<file path="config.mk">
export PLATFORM = asap7
export DESIGN_NAME = flip_flop_counter_4b_top
export DESIGN_NICKNAME = d
export VERILOG_FILES = /design/src/rtl/flip_flop_counter_4b_top_pkg.sv /design/src/rtl/flip_flop_counter_4b_top_chk.sv /design/src/rtl/flip_flop_counter_4b_top_dff.sv /design/src/rtl/flip_flop_counter_4b_top.sv
export SDC_FILE = /design/constraint.sdc
export NUM_CORES = 1
export LEC_CHECK = 0
export BUFFER_PORTS_ARGS = -buffer_cell BUFx2_ASAP7_75t_R
export CAP_MARGIN = 20
export CORE_AREA = 1.2 1.2 5.3 5.5
export CORNER = TC
export DETAILED_ROUTE_END_ITERATION = 8
export DIE_AREA = 0 0 6.5 6.7
export HOLD_SLACK_MARGIN = 12.0
export SYNTH_ARGS = -nofsm -noshare
export SYNTH_HDL_FRONTEND = slang
export SYNTH_SLANG_ARGS = --single-unit
</file>
<file path="constraint.sdc">
# times in ps, capacitances in fF
create_clock -name clk -period 160 [get_ports clk]
set_clock_uncertainty 15 [all_clocks]
set_input_delay 0 -clock clk [delete_from_list [all_inputs] [get_ports clk]]
set_output_delay 0 -clock clk [all_outputs]
set_load 2 [all_outputs]
</file>
<file path="src/rtl/flip_flop_counter_4b_top_pkg.sv">
// Shared constants for the free-running counter and its flop primitive.
package flip_flop_counter_4b_top_pkg;

    localparam int   CNT_WIDTH_DEFAULT = 4;
    localparam int   CNT_WIDTH_MIN     = 1;
    localparam int   CNT_WIDTH_MAX     = 16;
    localparam logic RESET_VAL         = 1'b0;

endpackage : flip_flop_counter_4b_top_pkg

</file>
<file path="src/rtl/flip_flop_counter_4b_top_chk.sv">
// Property checker for the counter: divider tracks count LSB, count steps by one.
module flip_flop_counter_4b_top_chk
    import flip_flop_counter_4b_top_pkg::*;
#(
    parameter int WIDTH = CNT_WIDTH_DEFAULT
) (
    input logic             clk,
    input logic             rst_n,
    input logic [WIDTH-1:0] bye,
    input logic             out_d
);

    if ((WIDTH < CNT_WIDTH_MIN) || (WIDTH > CNT_WIDTH_MAX)) begin : g_bad_width
        $error("flip_flop_counter_4b_top: WIDTH out of range");
    end

    a_div_tracks_lsb: assert property (@(posedge clk) disable iff (!rst_n)
        out_d == bye[0]);

    a_count_step: assert property (@(posedge clk) disable iff (!rst_n)
        rst_n |=> (bye == WIDTH'($past(bye) + 1'b1)));

endmodule : flip_flop_counter_4b_top_chk

</file>
<file path="src/rtl/flip_flop_counter_4b_top_dff.sv">
// Single-bit rising-edge D flop with asynchronous active-low clear.
module flip_flop_d_rise
    import flip_flop_counter_4b_top_pkg::*;
(
    input  logic clk,
    input  logic rst_n,
    input  logic d,
    output logic q
);

    // Storage bit: clears immediately on rst_n low, captures d on rising clk
    always_ff @(posedge clk or negedge rst_n) begin
        if (!rst_n) begin
            q <= RESET_VAL;
        end else begin
            q <= d;
        end
    end

endmodule : flip_flop_d_rise

</file>
<file path="src/rtl/flip_flop_counter_4b_top.sv">
// WIDTH-bit free-running up-counter with a separate divide-by-2 flop.
module flip_flop_counter_4b_top
    import flip_flop_counter_4b_top_pkg::*;
#(
    parameter int WIDTH = CNT_WIDTH_DEFAULT
) (
    input  logic             clk,
    input  logic             rst_n,
    output logic [WIDTH-1:0] bye,
    output logic             out_d
);

    logic [WIDTH-1:0] cnt_q;
    logic [WIDTH-1:0] cnt_d;
    logic [WIDTH-1:0] toggle_s;
    logic             div_q;
    logic             div_d;

    // Bit i toggles when every lower bit is one; computed per bit to avoid a carry loop
    for (genvar i = 0; i < WIDTH; i++) begin : g_inc
        if (i == 0) begin : g_lsb
            assign toggle_s[i] = 1'b1;
        end else begin : g_upper
            assign toggle_s[i] = &cnt_q[i-1:0];
        end
        assign cnt_d[i] = cnt_q[i] ^ toggle_s[i];

        flip_flop_d_rise u_cnt_bit (
            .clk   (clk),
            .rst_n (rst_n),
            .d     (cnt_d[i]),
            .q     (cnt_q[i])
        );
    end

    assign div_d = ~div_q;

    flip_flop_d_rise u_div (
        .clk   (clk),
        .rst_n (rst_n),
        .d     (div_d),
        .q     (div_q)
    );

    assign bye   = cnt_q;
    assign out_d = div_q;

    flip_flop_counter_4b_top_chk #(
        .WIDTH (WIDTH)
    ) u_chk (
        .clk   (clk),
        .rst_n (rst_n),
        .bye   (bye),
        .out_d (out_d)
    );

endmodule : flip_flop_counter_4b_top

</file>
<file path="asap7_excerpts/config.mk">
# Excerpt of asap7/config.mk
# The design's config.mk overrides what is set with ?=.
export DONT_USE_CELLS          = *x1p*_ASAP7* *xp*_ASAP7*
export DONT_USE_CELLS          += SDF* ICG*
export IO_PLACER_H             ?= M4
export IO_PLACER_V             ?= M5
export PLACE_DENSITY ?= 0.60
export MIN_ROUTING_LAYER       ?= M2
export MIN_CLK_ROUTING_LAYER   ?= M4
export MAX_ROUTING_LAYER       ?= M7
</file>
<file path="asap7_excerpts/tech.lef">
# Excerpt of asap7/lef/asap7_tech_1x_201209.lef
LAYER M1
  TYPE ROUTING ;
  DIRECTION VERTICAL ;
  PITCH 0.036 ;
  WIDTH 0.018 ;
END M1
LAYER M2
  TYPE ROUTING ;
  DIRECTION HORIZONTAL ;
  WIDTH 0.018 ;
  PITCH 0.045 0.036 ;
END M2
LAYER M3
  TYPE ROUTING ;
  DIRECTION VERTICAL ;
  PITCH 0.036 ;
  WIDTH 0.018 ;
END M3
LAYER M4
  TYPE ROUTING ;
  DIRECTION HORIZONTAL ;
  PITCH 0.048 ;
  WIDTH 0.024 ;
END M4
LAYER M5
  TYPE ROUTING ;
  DIRECTION VERTICAL ;
  PITCH 0.048 ;
  WIDTH 0.024 ;
END M5
LAYER M6
  TYPE ROUTING ;
  DIRECTION HORIZONTAL ;
  PITCH 0.064 ;
  WIDTH 0.032 ;
END M6
LAYER M7
  TYPE ROUTING ;
  DIRECTION VERTICAL ;
  PITCH 0.064 ;
  WIDTH 0.032 ;
  TYPE ROUTING ;
  DIRECTION VERTICAL ;
END M7
# Excerpt of asap7/lef/asap7sc7p5t_28_R_1x_220121a.lef
SITE asap7sc7p5t
  CLASS CORE ;
  SIZE 0.054 BY 0.270 ;
END asap7sc7p5t
</file>
<file path="asap7_excerpts/setRC.tcl">
# Excerpt of asap7/setRC.tcl
# kohm/um and fF/um, for estimates until the routed wires are extracted.
set_layer_rc -layer M2 -resistance 4.62311E-02 -capacitance 1.84542E-01
set_layer_rc -layer M3 -resistance 3.63251E-02 -capacitance 1.53955E-01
set_layer_rc -layer M4 -resistance 2.03083E-02 -capacitance 1.89434E-01
set_layer_rc -layer M5 -resistance 1.93005E-02 -capacitance 1.71593E-01
set_layer_rc -layer M6 -resistance 1.18619E-02 -capacitance 1.76146E-01
set_layer_rc -layer M7 -resistance 1.25311E-02 -capacitance 1.47030E-01
set_wire_rc -signal -resistance 3.23151E-02 -capacitance 1.73323E-01
set_wire_rc -clock -resistance 5.13971E-02 -capacitance 1.44549E-01
</file>
<file path="asap7_excerpts/cells.lib">
/* Excerpt of the cell library that the flow read, with its values unchanged. Cells: for some kinds
   of gate, the type with the most instances after synthesis (run 1). Some cells of the worst setup
   path after synthesis (run 1) are included. Delay tables are given for some arcs of that path. Of
   an arc's conditions, only those that set its delay on the path are kept. All files have the units
   and conditions of the first. Everything else is left out. */
/* asap7/lib/NLDM/asap7sc7p5t_INVBUF_RVT_TT_nldm_220122.lib.gz */
library (asap7sc7p5t_INVBUF_RVT_TT_nldm_211120) {
  delay_model : table_lookup;
  capacitive_load_unit (1,ff);
  leakage_power_unit : "1pW";
  time_unit : "1ps";
  voltage_unit : "1V";
  input_threshold_pct_fall : 50;
  input_threshold_pct_rise : 50;
  nom_temperature : 25;
  nom_voltage : 0.7;
  output_threshold_pct_fall : 50;
  output_threshold_pct_rise : 50;
  slew_lower_threshold_pct_fall : 10;
  slew_lower_threshold_pct_rise : 10;
  slew_upper_threshold_pct_fall : 90;
  slew_upper_threshold_pct_rise : 90;
  operating_conditions (PVT_0P7V_25C) {
    process : 1;
    temperature : 25;
    voltage : 0.7;
  }
  cell (BUFx2_ASAP7_75t_R) {
    area : 0.0729;
    leakage_power () {
      value : 136.426;
    }
    pin (Y) {
      direction : output;
      function : "A";
    }
    pin (A) {
      direction : input;
      capacitance : 0.534279;
      rise_capacitance : 0.534279;
      fall_capacitance : 0.53423;
    }
  }
  cell (INVx1_ASAP7_75t_R) {
    area : 0.04374;
    leakage_power () {
      value : 51.1588;
    }
    pin (Y) {
      direction : output;
      function : "!A";
    }
    pin (A) {
      direction : input;
      capacitance : 0.619928;
      rise_capacitance : 0.619928;
      fall_capacitance : 0.619647;
    }
  }
}
/* asap7/lib/NLDM/asap7sc7p5t_SEQ_RVT_TT_nldm_220123.lib */
library (asap7sc7p5t_SEQ_RVT_TT_nldm_220123) {
  lu_table_template (delay_template_7x7) {
    variable_1 : input_net_transition;
    variable_2 : total_output_net_capacitance;
  }
  cell (DFFASRHQNx1_ASAP7_75t_R) {
    area : 0.37908;
    leakage_power () {
      value : 288.555;
    }
    pin (QN) {
      direction : output;
      function : "IQN";
      timing () {
        related_pin : "CLK";
        timing_sense : non_unate;
        timing_type : rising_edge;
        cell_fall (delay_template_7x7) {
          index_1 ("5, 10, 20, 40, 80, 160, 320");
          index_2 ("0.72, 1.44, 2.88, 5.76, 11.52, 23.04, 46.08");
          values ( \
            "52.3163, 58.133, 67.2161, 80.6453, 102.26, 141.037, 216.121", \
            "54.0278, 59.8579, 68.9454, 82.3745, 103.994, 142.767, 217.848", \
            "57.3852, 63.2169, 72.3062, 85.7377, 107.359, 146.133, 221.215", \
            "63.0432, 68.8819, 77.9739, 91.4094, 113.046, 151.79, 226.828", \
            "71.2421, 77.1001, 86.1947, 99.6339, 121.274, 160.028, 235.072", \
            "82.509, 88.3227, 97.4044, 110.844, 132.466, 171.227, 246.26", \
            "97.6352, 103.419, 112.47, 125.896, 147.549, 186.348, 261.403" \
          );
        }
      }
    }
    pin (CLK) {
      direction : input;
      capacitance : 0.462899;
      rise_capacitance : 0.462899;
      fall_capacitance : 0.461096;
    }
    pin (D) {
      direction : input;
      capacitance : 0.561679;
      rise_capacitance : 0.561679;
      fall_capacitance : 0.558755;
    }
    pin (RESETN) {
      direction : input;
      capacitance : 0.73979;
      rise_capacitance : 0.73979;
      fall_capacitance : 0.737324;
    }
    pin (SETN) {
      direction : input;
      capacitance : 1.07945;
      rise_capacitance : 1.07724;
      fall_capacitance : 1.07945;
    }
    ff (IQN,IQNN) {
      clear : "!SETN";
      clocked_on : "CLK";
      next_state : "!D";
      preset : "!RESETN";
    }
  }
}
/* asap7/lib/NLDM/asap7sc7p5t_SIMPLE_RVT_TT_nldm_211120.lib.gz */
library (asap7sc7p5t_SIMPLE_RVT_TT_nldm_211120) {
  lu_table_template (delay_template_7x7_x1) {
    variable_1 : input_net_transition;
    variable_2 : total_output_net_capacitance;
  }
  cell (OR3x1_ASAP7_75t_R) {
    area : 0.08748;
    pin (Y) {
      direction : output;
      function : "(A) + (B) + (C)";
      timing () {
        related_pin : "A";
        timing_sense : positive_unate;
        timing_type : combinational;
        cell_fall (delay_template_7x7_x1) {
          index_1 ("5, 10, 20, 40, 80, 160, 320");
          index_2 ("0.72, 1.44, 2.88, 5.76, 11.52, 23.04, 46.08");
          values ( \
            "25.7458, 29.3404, 35.2803, 45.5561, 64.7056, 102.143, 176.808", \
            "26.7856, 30.3813, 36.3023, 46.604, 65.7187, 103.179, 177.828", \
            "29.6559, 33.2429, 39.1567, 49.4658, 68.614, 106.062, 180.722", \
            "35.1281, 38.7962, 44.7739, 55.0552, 74.2353, 111.694, 186.353", \
            "43.2963, 47.0516, 53.1983, 63.8639, 83.2008, 120.714, 195.362", \
            "55.0486, 59.0514, 65.3853, 75.8466, 95.5756, 133.269, 208.129", \
            "72.1277, 76.5694, 83.3569, 94.335, 113.851, 151.605, 226.904" \
          );
        }
      }
    }
    pin (A) {
      direction : input;
      capacitance : 0.591509;
      rise_capacitance : 0.591509;
      fall_capacitance : 0.589412;
    }
    pin (B) {
      direction : input;
      capacitance : 0.553062;
      rise_capacitance : 0.541743;
      fall_capacitance : 0.553062;
    }
    pin (C) {
      direction : input;
      capacitance : 0.553348;
      rise_capacitance : 0.540973;
      fall_capacitance : 0.553348;
    }
  }
  cell (XNOR2x1_ASAP7_75t_R) {
    area : 0.17496;
    leakage_power () {
      value : 232.348;
    }
    pin (Y) {
      direction : output;
      function : "(A * B) + (!A * !B)";
      timing () {
        related_pin : "B";
        timing_sense : negative_unate;
        timing_type : combinational;
        when : "!A";
        cell_rise (delay_template_7x7_x1) {
          index_1 ("5, 10, 20, 40, 80, 160, 320");
          index_2 ("0.72, 1.44, 2.88, 5.76, 11.52, 23.04, 46.08");
          values ( \
            "10.1242, 13.0372, 18.7106, 29.9087, 52.2029, 96.7051, 185.629", \
            "11.5028, 14.4283, 20.1253, 31.3396, 53.6465, 98.1679, 187.09", \
            "13.9732, 17.0987, 22.7931, 34.0636, 56.2864, 100.843, 189.782", \
            "17.5456, 21.2578, 27.8276, 39.3566, 61.7714, 106.308, 195.071", \
            "22.6463, 27.2954, 35.4204, 49.0913, 72.5696, 117.026, 205.935", \
            "29.7782, 35.7739, 46.3517, 62.8965, 91.4017, 138.868, 228.032", \
            "40.2889, 48.3615, 61.8133, 83.3648, 118.986, 176.064, 270.828" \
          );
        }
      }
    }
    pin (A) {
      direction : input;
      capacitance : 1.51956;
      rise_capacitance : 1.48636;
      fall_capacitance : 1.51956;
    }
    pin (B) {
      direction : input;
      capacitance : 1.51635;
      rise_capacitance : 1.50544;
      fall_capacitance : 1.51635;
    }
  }
}
</file>
* After elaboration in Yosys (flattened, before gate mapping)
Cells that the tools add are included.
Storage, ports and cells: logic and storage cells 12, flip-flop bits (word level) 5, output and inout bits 5, input bits 2
Cells by class: reduce and logical (&&, ||, !) cells 2, bitwise logic cells 5
Operator list (count):
- AND reduction 3 bit | 1
- XOR 1 bit | 3
- NOT 1 bit | 2
- AND reduction 2 bit | 1

* Longest topological paths before layout
Gate-level depths: netlist (run 1).
word-level depth 2, mapped depth 2, mapped depth without buffers 2

* Modules after synthesis
Synthesis (run 1) repeated with hierarchy kept, for this count alone.
Second synthesis, totals: cell total of the unflattened synthesis 22, area total of the unflattened synthesis 3.251 sq um
Modules (own cells, without submodules):
- flip_flop_d_rise | area each 0.496 sq um, cells each 3, instances 5, sequential area each 0.379 sq um
- flip_flop_counter_4b_top | area each 0.773 sq um, cells each 7, instances 1, sequential area each 0.000 sq um

* Worst setup path after synthesis (run 1)
Ideal clock, no wire load.
path type flip-flop to flip-flop, from register g_inc[0].u_cnt_bit.q, to register g_inc[3].u_cnt_bit.q, setup slack -4.3 ps, stages on the path, launching flop included 3, clock period less this slack 164.3 ps, data required time 121.0 ps, buffers on the path 0, library setup time 24.0 ps, arrival time 125.3 ps, cell sequence DFFASRHQNx1 -> OR3x1 -> XNOR2x1
Between the ends: cells in the longest elaborated chain, start to end 2
RTL lines:
- from (decl) | RTL line flip_flop_counter_4b_top_dff.sv:8 | output logic q
- from (signal assigned) | RTL line flip_flop_counter_4b_top_dff.sv:14 | q <= RESET_VAL;
- from (signal assigned) | RTL line flip_flop_counter_4b_top_dff.sv:16 | q <= d;
- AND reduction 3 bit | RTL line flip_flop_counter_4b_top.sv:24 | assign toggle_s[i] = &cnt_q[i-1:0];
- XOR 1 bit | RTL line flip_flop_counter_4b_top.sv:26 | assign cnt_d[i] = cnt_q[i] ^ toggle_s[i];
- net g_inc[3].u_cnt_bit.d | RTL line flip_flop_counter_4b_top_dff.sv:7 | input logic d,
- to (signal assigned) | RTL line flip_flop_counter_4b_top_dff.sv:14
- to (signal assigned) | RTL line flip_flop_counter_4b_top_dff.sv:16
- to (decl) | RTL line flip_flop_counter_4b_top_dff.sv:8
The timed path passes the listed nets, and every way through them passes these cells.

* Final worst setup path (run 1)
from register g_inc[0].u_cnt_bit.q, to output port bye[0]
RTL lines:
- to (decl) | RTL line flip_flop_counter_4b_top.sv:9 | output logic [WIDTH-1:0] bye,
No word-level cell between the ends.

* Cells and area after synthesis (run 1), for the excerpt's cell types
Cells by type:
- DFFASRHQNx1 | count 5, total area 1.895 sq um
- INVx1 | count 5, total area 0.219 sq um
- BUFx2 | count 4, total area 0.292 sq um
- XNOR2x1 | count 1, total area 0.175 sq um
- OR3x1 | count 1, total area 0.087 sq um
- other types (4) | count 4, total area 0.408 sq um
- total | count 20, total area 3.076 sq um

* Cell delays on the worst setup path before layout (run 1)
Ideal clock, no wire load.
Launch: path type flip-flop to flip-flop, clock arrival at the launching flip-flop 0.0 ps
Arc by arc:
- DFFASRHQNx1 | arc CLK -> QN, edge in and out rise -> fall, input slew 0.0 ps, fanout 5, output load 3.79 fF, cell delay 69.7 ps, arrival at the output 69.7 ps
- OR3x1 | arc A -> Y, edge in and out fall -> fall, input slew 43.9 ps, fanout 2, output load 2.04 fF, cell delay 42.1 ps, arrival at the output 111.8 ps
- XNOR2x1 | arc B -> Y, edge in and out fall -> rise, input slew 21.4 ps, fanout 1, output load 0.56 fF, cell delay 13.5 ps, arrival at the output 125.3 ps
At the end point: arrival time 125.3 ps, data required time 121.0 ps, setup slack -4.3 ps

==> reports/qor.yml, run 1 <==
grt:
  grtUsagem2: 0.03012
  grt_pass1_wl_um: 68
  grt_pass1_vias: 176
  use_m4: 0.01358
  grt_use_total: 0.01471
  grtUsagem3: 0.01753
  overflow: 0
  grt.busiest_layer: "M2"
  grt_max_degree: 6
sta:
  tightest_slew_ps: 32.51
  clock.fmax_ghz: 6.167
  hold_ws_ps: 19.09
  min_period_over_period: 1.014
  setup_viol: 2
  hold_violations: 0
  period_needed_ps: 162.2
  rsz0062_at_grt: "true"
  fin_ws_ps: -2.166
  drv_slew: 0
  max_slew_margin: 0.8984
critical_path:
  startpoint: "g_inc[0].u_cnt_bit.q$_DFF_PN0_"
  crit_required_ps: 145
  cp_max_fo: 4
  rrSetupSlack_ps: 7
  critical_path.endpoint_type: "output port"
  r2r_start: "g_inc[0].u_cnt_bit.q$_DFF_PN0_"
  critPathKind: "reg -> out"
  crit_arrival_ps: 147
  start_kind: "register"
finish:
  area_growth_pct: 74.43
  final_cell_mix: "BUFx2, DFFASRHQNx1, TIEHIx1, INVx1, BUFx3"
  layout.nets: 41
  mostFrequentLayoutCell: "BUFx2"
  drive_above_1_share: 0.5789
  fin_area_um2: 5.365
  antenna_cells: 0
clock_tree:
  clkSinkCount: 5
  clk_pin_slew_worst_paths_ps: 12
  cts_made_buffers: 3
  cts_max_path_buffers: 2
  htree_num_levels: 1
  cts_tree: "built"
  clk_latency_ps: 35
  cts_root_buf: "BUFx2"
floorplan:
  initial_core_util: 0.1875
  ios: 7
  die_h_um: 6.700
  die_area_um2: 43.55
  core_area_um2: 16.40
  std_cell_rows: 15
  die_width_um: 6.500
placement:
  io_buffers: 6
  place_hpwl_um: 33.90
  preCtsSetupSlack_ps: 9.425
  gp_congestion: 0.4452
  placed_cell_area_um2: 4.534
synth:
  yosysSeqAreaShare: 0.6161
  synth_seq_cells: 5
  synth_warnings: 1
  avgSynthCellArea_um2: 0.1538
  synth_cell_type_count: 9
  netlist_instances: 20
  synth_area_um2: 3.076
outcome:
  violations: "setup timing"
  status: "finished with violations"
drt:
  wl_per_cell_um: 0.6324
  drc: 0
  vias: 207
  viasPerCell: 3.044
  routed_wirelength_um: 43
  ant_nets: 0
  drt_first_pass_iters: 1
  drtIter0Drc: 0
flow_run:
  maxCapViolations: 0
pwr:
  peakVddDrop_mv: 2.083
  power.total_mw: 0.06954
  p_per_area_nw_per_um2: 12960
  p_leak_nw: 4.673
worst_hold_path:
  min_path_type: "in -> async"
## registers in the layout, summed over array words and instances, names as in the netlist
| signal | flops |
|---|---|
| g_inc.u_cnt_bit.q | 4 |
| u_div.q | 1 |
## per-layer routing
| metal | vias to the layer above | wire length, um |
|---|---|---|
| M6 | 0 | 0 |
| M5 | 0 | 2 |
| M4 | 5 | 6 |
| M2 | 109 | 18 |
| M7 | - | 0 |
| M1 | 80 | - |
| M3 | 13 | 16 |
## what timing repair did
item	in CTS	in global routing
endpoints found under the setup margin	3	4
gates resized for setup	4	2
setup buffers	0	1
hold buffers	5	0
hold endpoints to repair	5	0
## cells in the mapped netlist
cell,instances,area share
DFFASRHQNx1,5,0.62
INVx1,5,0.071
BUFx2,4,0.095
AND2x2,1,0.028
OAI21x1,1,0.038
OR3x1,1,0.028
TIEHIx1,1,0.014
XNOR2x1,1,0.057
XOR2x2,1,0.052
## through the flow
step	instances	utilization	setup TNS (ps)
2_1_floorplan	24	-	-3.500
3_3_place_gp	59	0.2764	0
3_5_place_dp	59	0.2764	0
4_1_cts	67	0.3147	-5.874
5_1_grt	68	0.3271	-15.78
6_report	68	0.3271	-2.601
## kinds of logic after synthesis
group | synth area share
XOR/XNOR | 0.1090
other | 0.01422
buffers and inverters | 0.1659
flip-flops | 0.6161
AO/OA/AOI/OAI | 0.03791
AND/OR/NAND/NOR | 0.05687
## report_power, final
group	leakage, nW	total [mW]	switching, mW	internal [mW]
logic	3.53	0.00384	0.00196	0.00188
clock network	0.273	0.0397	0.0147	0.0250
registers	0.872	0.0260	0	0.0260
total	4.67	0.0695	0.0167	0.0529
## worst max-delay path, cell delays in order (launching register included)
cell and delay, ps:
DFFASRHQNx1 59, BUFx3 28, INVx2 9, BUFx6f 16
## layout make-up
| class | instances | area, um2 |
|---|---|---|
| tap | 30 | 0.8748 |
| timing repair buffer | 14 | 1.210 |
| tie | 5 | 0.2187 |
| inverter | 5 | 0.2479 |
| clock buffer | 4 | 0.2916 |
| fill | 90 | 11.04 |
| sequential | 5 | 1.895 |
| multi-input combinational | 5 | 0.6269 |
## worst paths after layout
kind,cells after the start,to
max,3,bye[0]
min,6,g_inc[0].u_cnt_bit.q$_DFF_PN0_
max reg2reg,2,g_inc[1].u_cnt_bit.q$_DFF_PN0_
min reg2reg,0,u_div.q$_DFF_PN0_
max in group asynchronous,6,u_div.q$_DFF_PN0_
min in group clk,0,u_div.q$_DFF_PN0_
Power figures use the tool's default switching activity.
==> run 2: changes to the inputs <==
- ABC_AREA: not set -> 1
- REMOVE_ABC_BUFFERS: not set -> 1
==> reports/qor.yml, run 2 <==
outcome:
  status: "finished with violations"
  violations: "setup timing"
sta:
  rsz0062_at_grt: "true"
  tns_ps: -21.47
  tightest_slew_ps: 51.74
  max_slew_margin: 0.8383
  min_period_over_period: 1.058
  hold_violations: 0
  fin_ws_ps: -9.250
  clock.fmax_ghz: 5.908
  drv_slew: 0
  period_needed_ps: 169.3
  setup_viol: 3
synth:
  synth_top_area_share: 0.5439
  synth_common_cells: "DFFASRHQNx1, BUFx2, INVx2"
  synth_warnings: 1
  synth_ff_type: "DFFASRHQNx1"
  netlist_instances: 22
  async_reset_ff_frac: 1.000
  avgSynthCellArea_um2: 0.1584
  synth_top_cell_by_area: "DFFASRHQNx1"
  yosysSeqAreaShare: 0.5439
  synth_seq_cells: 5
  synth_cell_type_count: 14
  synth_most_common_cell: "DFFASRHQNx1"
  synth_area_um2: 3.485
  synth.area.top_cells: "DFFASRHQNx1, BUFx2, XOR2x1"
finish:
  area_growth_pct: 74.46
  fin_cells: 73
  final_cell_mix: "BUFx2, BUFx3, DFFASRHQNx1, TIEHIx1, BUFx6f"
  largest_reg_flops: 4
  regMostFlops: "g_inc.u_cnt_bit.q"
  post-route-util: 0.3707
  layout.nets: 46
  antenna_cells: 0
  nFillCells: 86
  top_regs: "g_inc.u_cnt_bit.q x4, u_div.q x1"
  drive_above_1_share: 0.6279
  mostFrequentLayoutCell: "BUFx2"
  fin_area_um2: 6.080
grt:
  grt_max_degree: 6
  overflow: 0
  grt_pass1_wl_um: 97
  grt_use_total: 0.01984
  grt_pass1_vias: 229
drt:
  wl_per_cell_um: 0.7260
  dr_wl_m4_um: 7
  ant_nets: 0
  vias: 238
  drt_first_pass_iters: 1
  wl_m3_um: 21
  drtIter0Drc: 0
  viasPerCell: 3.260
  drc: 0
  routed_wirelength_um: 53
  wl_m2_um: 23
floorplan:
  std_cell_rows: 15
  die_width_um: 6.500
  die_area_um2: 43.55
  ios: 7
  die_h_um: 6.700
  initial_core_util: 0.2125
  core_area_um2: 16.40
critical_path:
  r2r-end: "g_inc[3].u_cnt_bit.q$_DFF_PN0_"
  worstRegToRegCells: 3
  crit_required_ps: 162
  critPathKind: "reg -> reg"
  crit_arrival_ps: 171
  start_kind: "register"
  cp_max_fo: 3
  startpoint: "g_inc[0].u_cnt_bit.q$_DFF_PN0_"
  r2r_start: "g_inc[0].u_cnt_bit.q$_DFF_PN0_"
  endpoint: "g_inc[3].u_cnt_bit.q$_DFF_PN0_"
  rrSetupSlack_ps: -9
  critical_path.endpoint_type: "register"
placement:
  dp_cells: 60
  placed_cell_area_um2: 4.855
  preCtsSetupSlack_ps: -12.28
  place_hpwl_um: 42.80
  io_buffers: 6
  gp_congestion: 0.4474
clock_tree:
  cts_made_buffers: 3
  cts_tree: "built"
  cts_root_buf: "BUFx2"
  clk_pin_slew_worst_paths_ps: 12
  clk_latency_ps: 35
  htree_num_levels: 1
  clkSinkCount: 5
  cts_max_path_buffers: 2
pwr:
  p_per_area_nw_per_um2: 11480
  peakVddDrop_mv: 1.949
  p_leak_nw: 5.958
worst_hold_path:
  min_path_type: "in -> async"
flow_run:
  maxCapViolations: 0
==> run 2: cell count changes in the layout (fill, tap and decap cells not counted) <==
| cell | before | now |
|---|---|---|
| BUFx3 | 3 | 6 |
| INVx1 | 3 | 1 |
| AND2x2 | 1 | 0 |
| BUFx2 | 13 | 12 |
| BUFx6f | 2 | 3 |
| INVx3 | 0 | 1 |
| INVx4 | 0 | 1 |
| NAND2x1 | 0 | 1 |
| NAND2x2 | 0 | 1 |
| NAND3x1 | 0 | 1 |
| NOR2x1 | 0 | 1 |
| OR3x1 | 1 | 0 |
| XNOR2x1 | 1 | 0 |
| XOR2x1 | 0 | 1 |
==> run 2: stage by stage <==
| stage | total power, mW | hold slack (ps) |
|---|---|---|
| after floorplan | 0.02730 | -36.16 |
| after global placement | 0.02833 | -18.46 |
| after detailed placement | 0.02837 | -18.04 |
| after CTS | 0.07055 | 19.18 |
| after global routing | 0.07295 | 20.77 |
| final | 0.06979 | 19.42 |
==> run 2: routing by layer <==
metal  global-route usage  vias to the layer above  part of all wire
M1                      -                       93                 -
M2                0.04210                      131              0.43
M3                0.02744                       11              0.40
M4                0.02134                        3              0.13
M5               0.009259                        0                 0
M6                      0                        0                 0
M7                      0                        -                 0
==> run 2: worst max-delay path, cell delays in order (launching register included) <==
cell and delay [ps]:
DFFASRHQNx1 76, NOR2x1 29, NAND3x1 19, NAND2x2 12
==> run 2: area by class of cell <==
cell class	count	area, um2	area share
flip-flops and latches	5	1.895	0.3118
repair buffers	17	1.545	0.2542
multi-input cells	7	0.9331	0.1535
well taps	30	0.8748	0.1439
inverters	5	0.3208	0.05276
clock buffers	4	0.2916	0.04796
tie cells	5	0.2187	0.03597
==> run 2: timing repair <==
item,in CTS,in global routing
setup buffers,1,3
hold buffers,5,0
setup endpoints to repair,6,7
gates resized for setup,4,3
endpoints found under the hold margin,5,0
pin swaps,3,1
==> run 2: how the worst min path moves through the flow <==
| stage | end | slack (ps) | cells past startpoint |
|---|---|---|---|
| 6_report | g_inc[0].u_cnt_bit.q$_DFF_PN0_ | 19 | 6 |
| 5_1_grt | g_inc[0].u_cnt_bit.q$_DFF_PN0_ | 21 | 6 |
| 3_3_place_gp | g_inc[0].u_cnt_bit.q$_DFF_PN0_ | -18 | 1 |
| 4_1_cts | g_inc[0].u_cnt_bit.q$_DFF_PN0_ | 19 | 6 |
| 2_1_floorplan | g_inc[0].u_cnt_bit.q$_DFF_PN0_ | -36 | 0 |
| 3_5_place_dp | g_inc[0].u_cnt_bit.q$_DFF_PN0_ | -18 | 1 |
==> run 2: logic make-up after synthesis <==
family / Yosys count / share of synthesized area
compound gates: 1 / 0.03347
flops: 5 / 0.5439
simple gates: 4 / 0.1381
buf+inv: 9 / 0.1757
xor+xnor: 2 / 0.09623
other cells: 1 / 0.01255
==> run 2: power by group <==
part / internal [mW] / switching [mW]
Combinational: 0.00188 / 0.00200
Clock: 0.0250 / 0.0149
Sequential: 0.0260 / 0
Total: 0.0529 / 0.0169
==> run 3: changes to the inputs <==
--- a/config.mk
+++ b/config.mk
@@ -19 +19,2 @@
 export SYNTH_SLANG_ARGS = --single-unit
+export TNS_END_PERCENT = 5
--- a/constraint.sdc
+++ b/constraint.sdc
@@ -5,2 +5,2 @@
 set_output_delay 0 -clock clk [all_outputs]
-set_load 2 [all_outputs]
+set_load 5 [all_outputs]
==> reports/qor.yml, run 3 (synthesized netlist as in run 2, its figures left out) <==
sta:
  setup_viol: 6
  clock.fmax_ghz: 5.898
  tightest_slew_ps: 51.74
  hold_violations: 0
  hold_ws_ps: 19.33
  period_needed_ps: 169.5
  drv_slew: 0
  rsz0062_at_grt: "true"
  min_period_over_period: 1.060
  max_slew_margin: 0.8383
  fin_ws_ps: -9.541
clock_tree:
  cts_made_buffers: 3
  cts_tree: "built"
  clkSinkCount: 5
  postCtsSetupRepairBufs: 0
  cts_root_buf: "BUFx2"
  clk_latency_ps: 35
  htree_num_levels: 1
  cts_max_path_buffers: 2
  clk_pin_slew_worst_paths_ps: 12
critical_path:
  crit_buf_inv: 0
  critPathKind: "reg -> reg"
  crit_required_ps: 162
  crit_arrival_ps: 172
  cp_slowest_stage_delay_ps: 76
  cp_max_fo: 3
  start_kind: "register"
  crit_family: "flip-flops"
  critical_path.endpoint_type: "register"
  path_cells: "NOR2x1 > NAND3x1 > NAND2x2"
  cp_slowest_cell: "DFFASRHQNx1"
worst_hold_path:
  min_path_type: "in -> async"
finish:
  nFillCells: 89
  top_regs: "g_inc.u_cnt_bit.q x4, u_div.q x1"
  multi_input_area_um2: 0.9331
  mostFrequentLayoutCell: "BUFx2"
  regMostFlops: "g_inc.u_cnt_bit.q"
  antenna_cells: 0
  layout.nets: 42
  largest_reg_flops: 4
  area_growth_pct: 66.51
  register_area_um2: 1.895
  drive_above_1_share: 0.5897
  final_cell_mix: "BUFx2, DFFASRHQNx1, TIEHIx1, BUFx6f"
  fin_cells: 69
drt:
  ant_nets: 0
  drc: 0
  drt_first_pass_iters: 1
  drtIter0Drc: 0
  viasPerCell: 3.188
  vias: 220
  wl_per_cell_um: 0.7101
  routed_wirelength_um: 49
grt:
  grt_max_degree: 6
  grt_pass1_wl_um: 95
  overflow: 0
  grt_pass1_vias: 222
  grt_use_total: 0.01915
outcome:
  violations: "setup timing"
  status: "finished with violations"
floorplan:
  die_width_um: 6.500
  ios: 7
  std_cell_rows: 15
  initial_core_util: 0.2125
  die_h_um: 6.700
  die_area_um2: 43.55
  core_area_um2: 16.40
placement:
  gp_congestion: 0.4474
  place_hpwl_um: 42.80
  dp_cells: 60
  io_buffers: 6
  preCtsSetupSlack_ps: -12.28
pwr:
  p_per_area_nw_per_um2: 12030
  peakVddDrop_mv: 1.989
  p_leak_nw: 5.407
flow_run:
  maxCapViolations: 0
## run 3: per-layer routing
metal | vias to the layer above | global-route usage | routed length (um)
M1 | 85 | - | -
M2 | 121 | 0.03605 | 20
M3 | 11 | 0.02820 | 19
M4 | 3 | 0.02328 | 9
M5 | 0 | 0.009259 | 0
M6 | 0 | 0 | 0
M7 | - | 0 | 0
## run 3: layout make-up
cell class                 count  area share
timing repair buffer          13      0.2186
multi-input combinational      7      0.1608
inverter                       5     0.05528
tap                           30      0.1508
clock buffer                   4     0.05025
tie                            5     0.03769
sequential                     5      0.3266
## run 3: path summary, 6_finish.rpt
kind / startpoint / to / slack [ps] / cells past startpoint
max in group asynchronous: rst_n / g_inc[3].u_cnt_bit.q$_DFF_PN0_ / 94 / 6
max: g_inc[0].u_cnt_bit.q$_DFF_PN0_ / g_inc[3].u_cnt_bit.q$_DFF_PN0_ / -10 / 3
min: rst_n / g_inc[0].u_cnt_bit.q$_DFF_PN0_ / 19 / 6
max reg2reg: g_inc[0].u_cnt_bit.q$_DFF_PN0_ / g_inc[3].u_cnt_bit.q$_DFF_PN0_ / -10 / 3
min reg2reg: u_div.q$_DFF_PN0_ / u_div.q$_DFF_PN0_ / 33 / 0
min in group clk: u_div.q$_DFF_PN0_ / u_div.q$_DFF_PN0_ / 33 / 0
## run 3: report_power, final
group / internal (mW) / switching, mW
registers: 0.0260 / 0
logic: 0.00188 / 0.00199
clock network: 0.0250 / 0.0149
total: 0.0529 / 0.0169
## run 3: what timing repair did
item	4_1_cts	5_1_grt
hold buffers	5	0
pin swaps	3	2
setup endpoints to repair	7	7
hold endpoints to repair	5	0
gates resized for setup	12	0
## run 3: per-stage QoR
stage / utilization / setup TNS, ps / area [um2] / total power, mW
6_report: 0.3538 / -27.90 / 5.803 / 0.06980
5_1_grt: 0.3538 / -67.53 / 5.803 / 0.07338
4_1_cts: 0.3538 / -35.65 / 5.803 / 0.07055
3_5_place_dp: 0.2960 / -28.46 / 4.855 / 0.02837
3_3_place_gp: 0.2960 / -25.97 / 4.855 / 0.02833
2_1_floorplan: - / -22.31 / 3.368 / 0.02730
## run 3: worst register-to-register path, stage by stage (launching register included)
cell         delay, ps
DFFASRHQNx1         76
NOR2x1              29
NAND3x1             19
NAND2x2             12
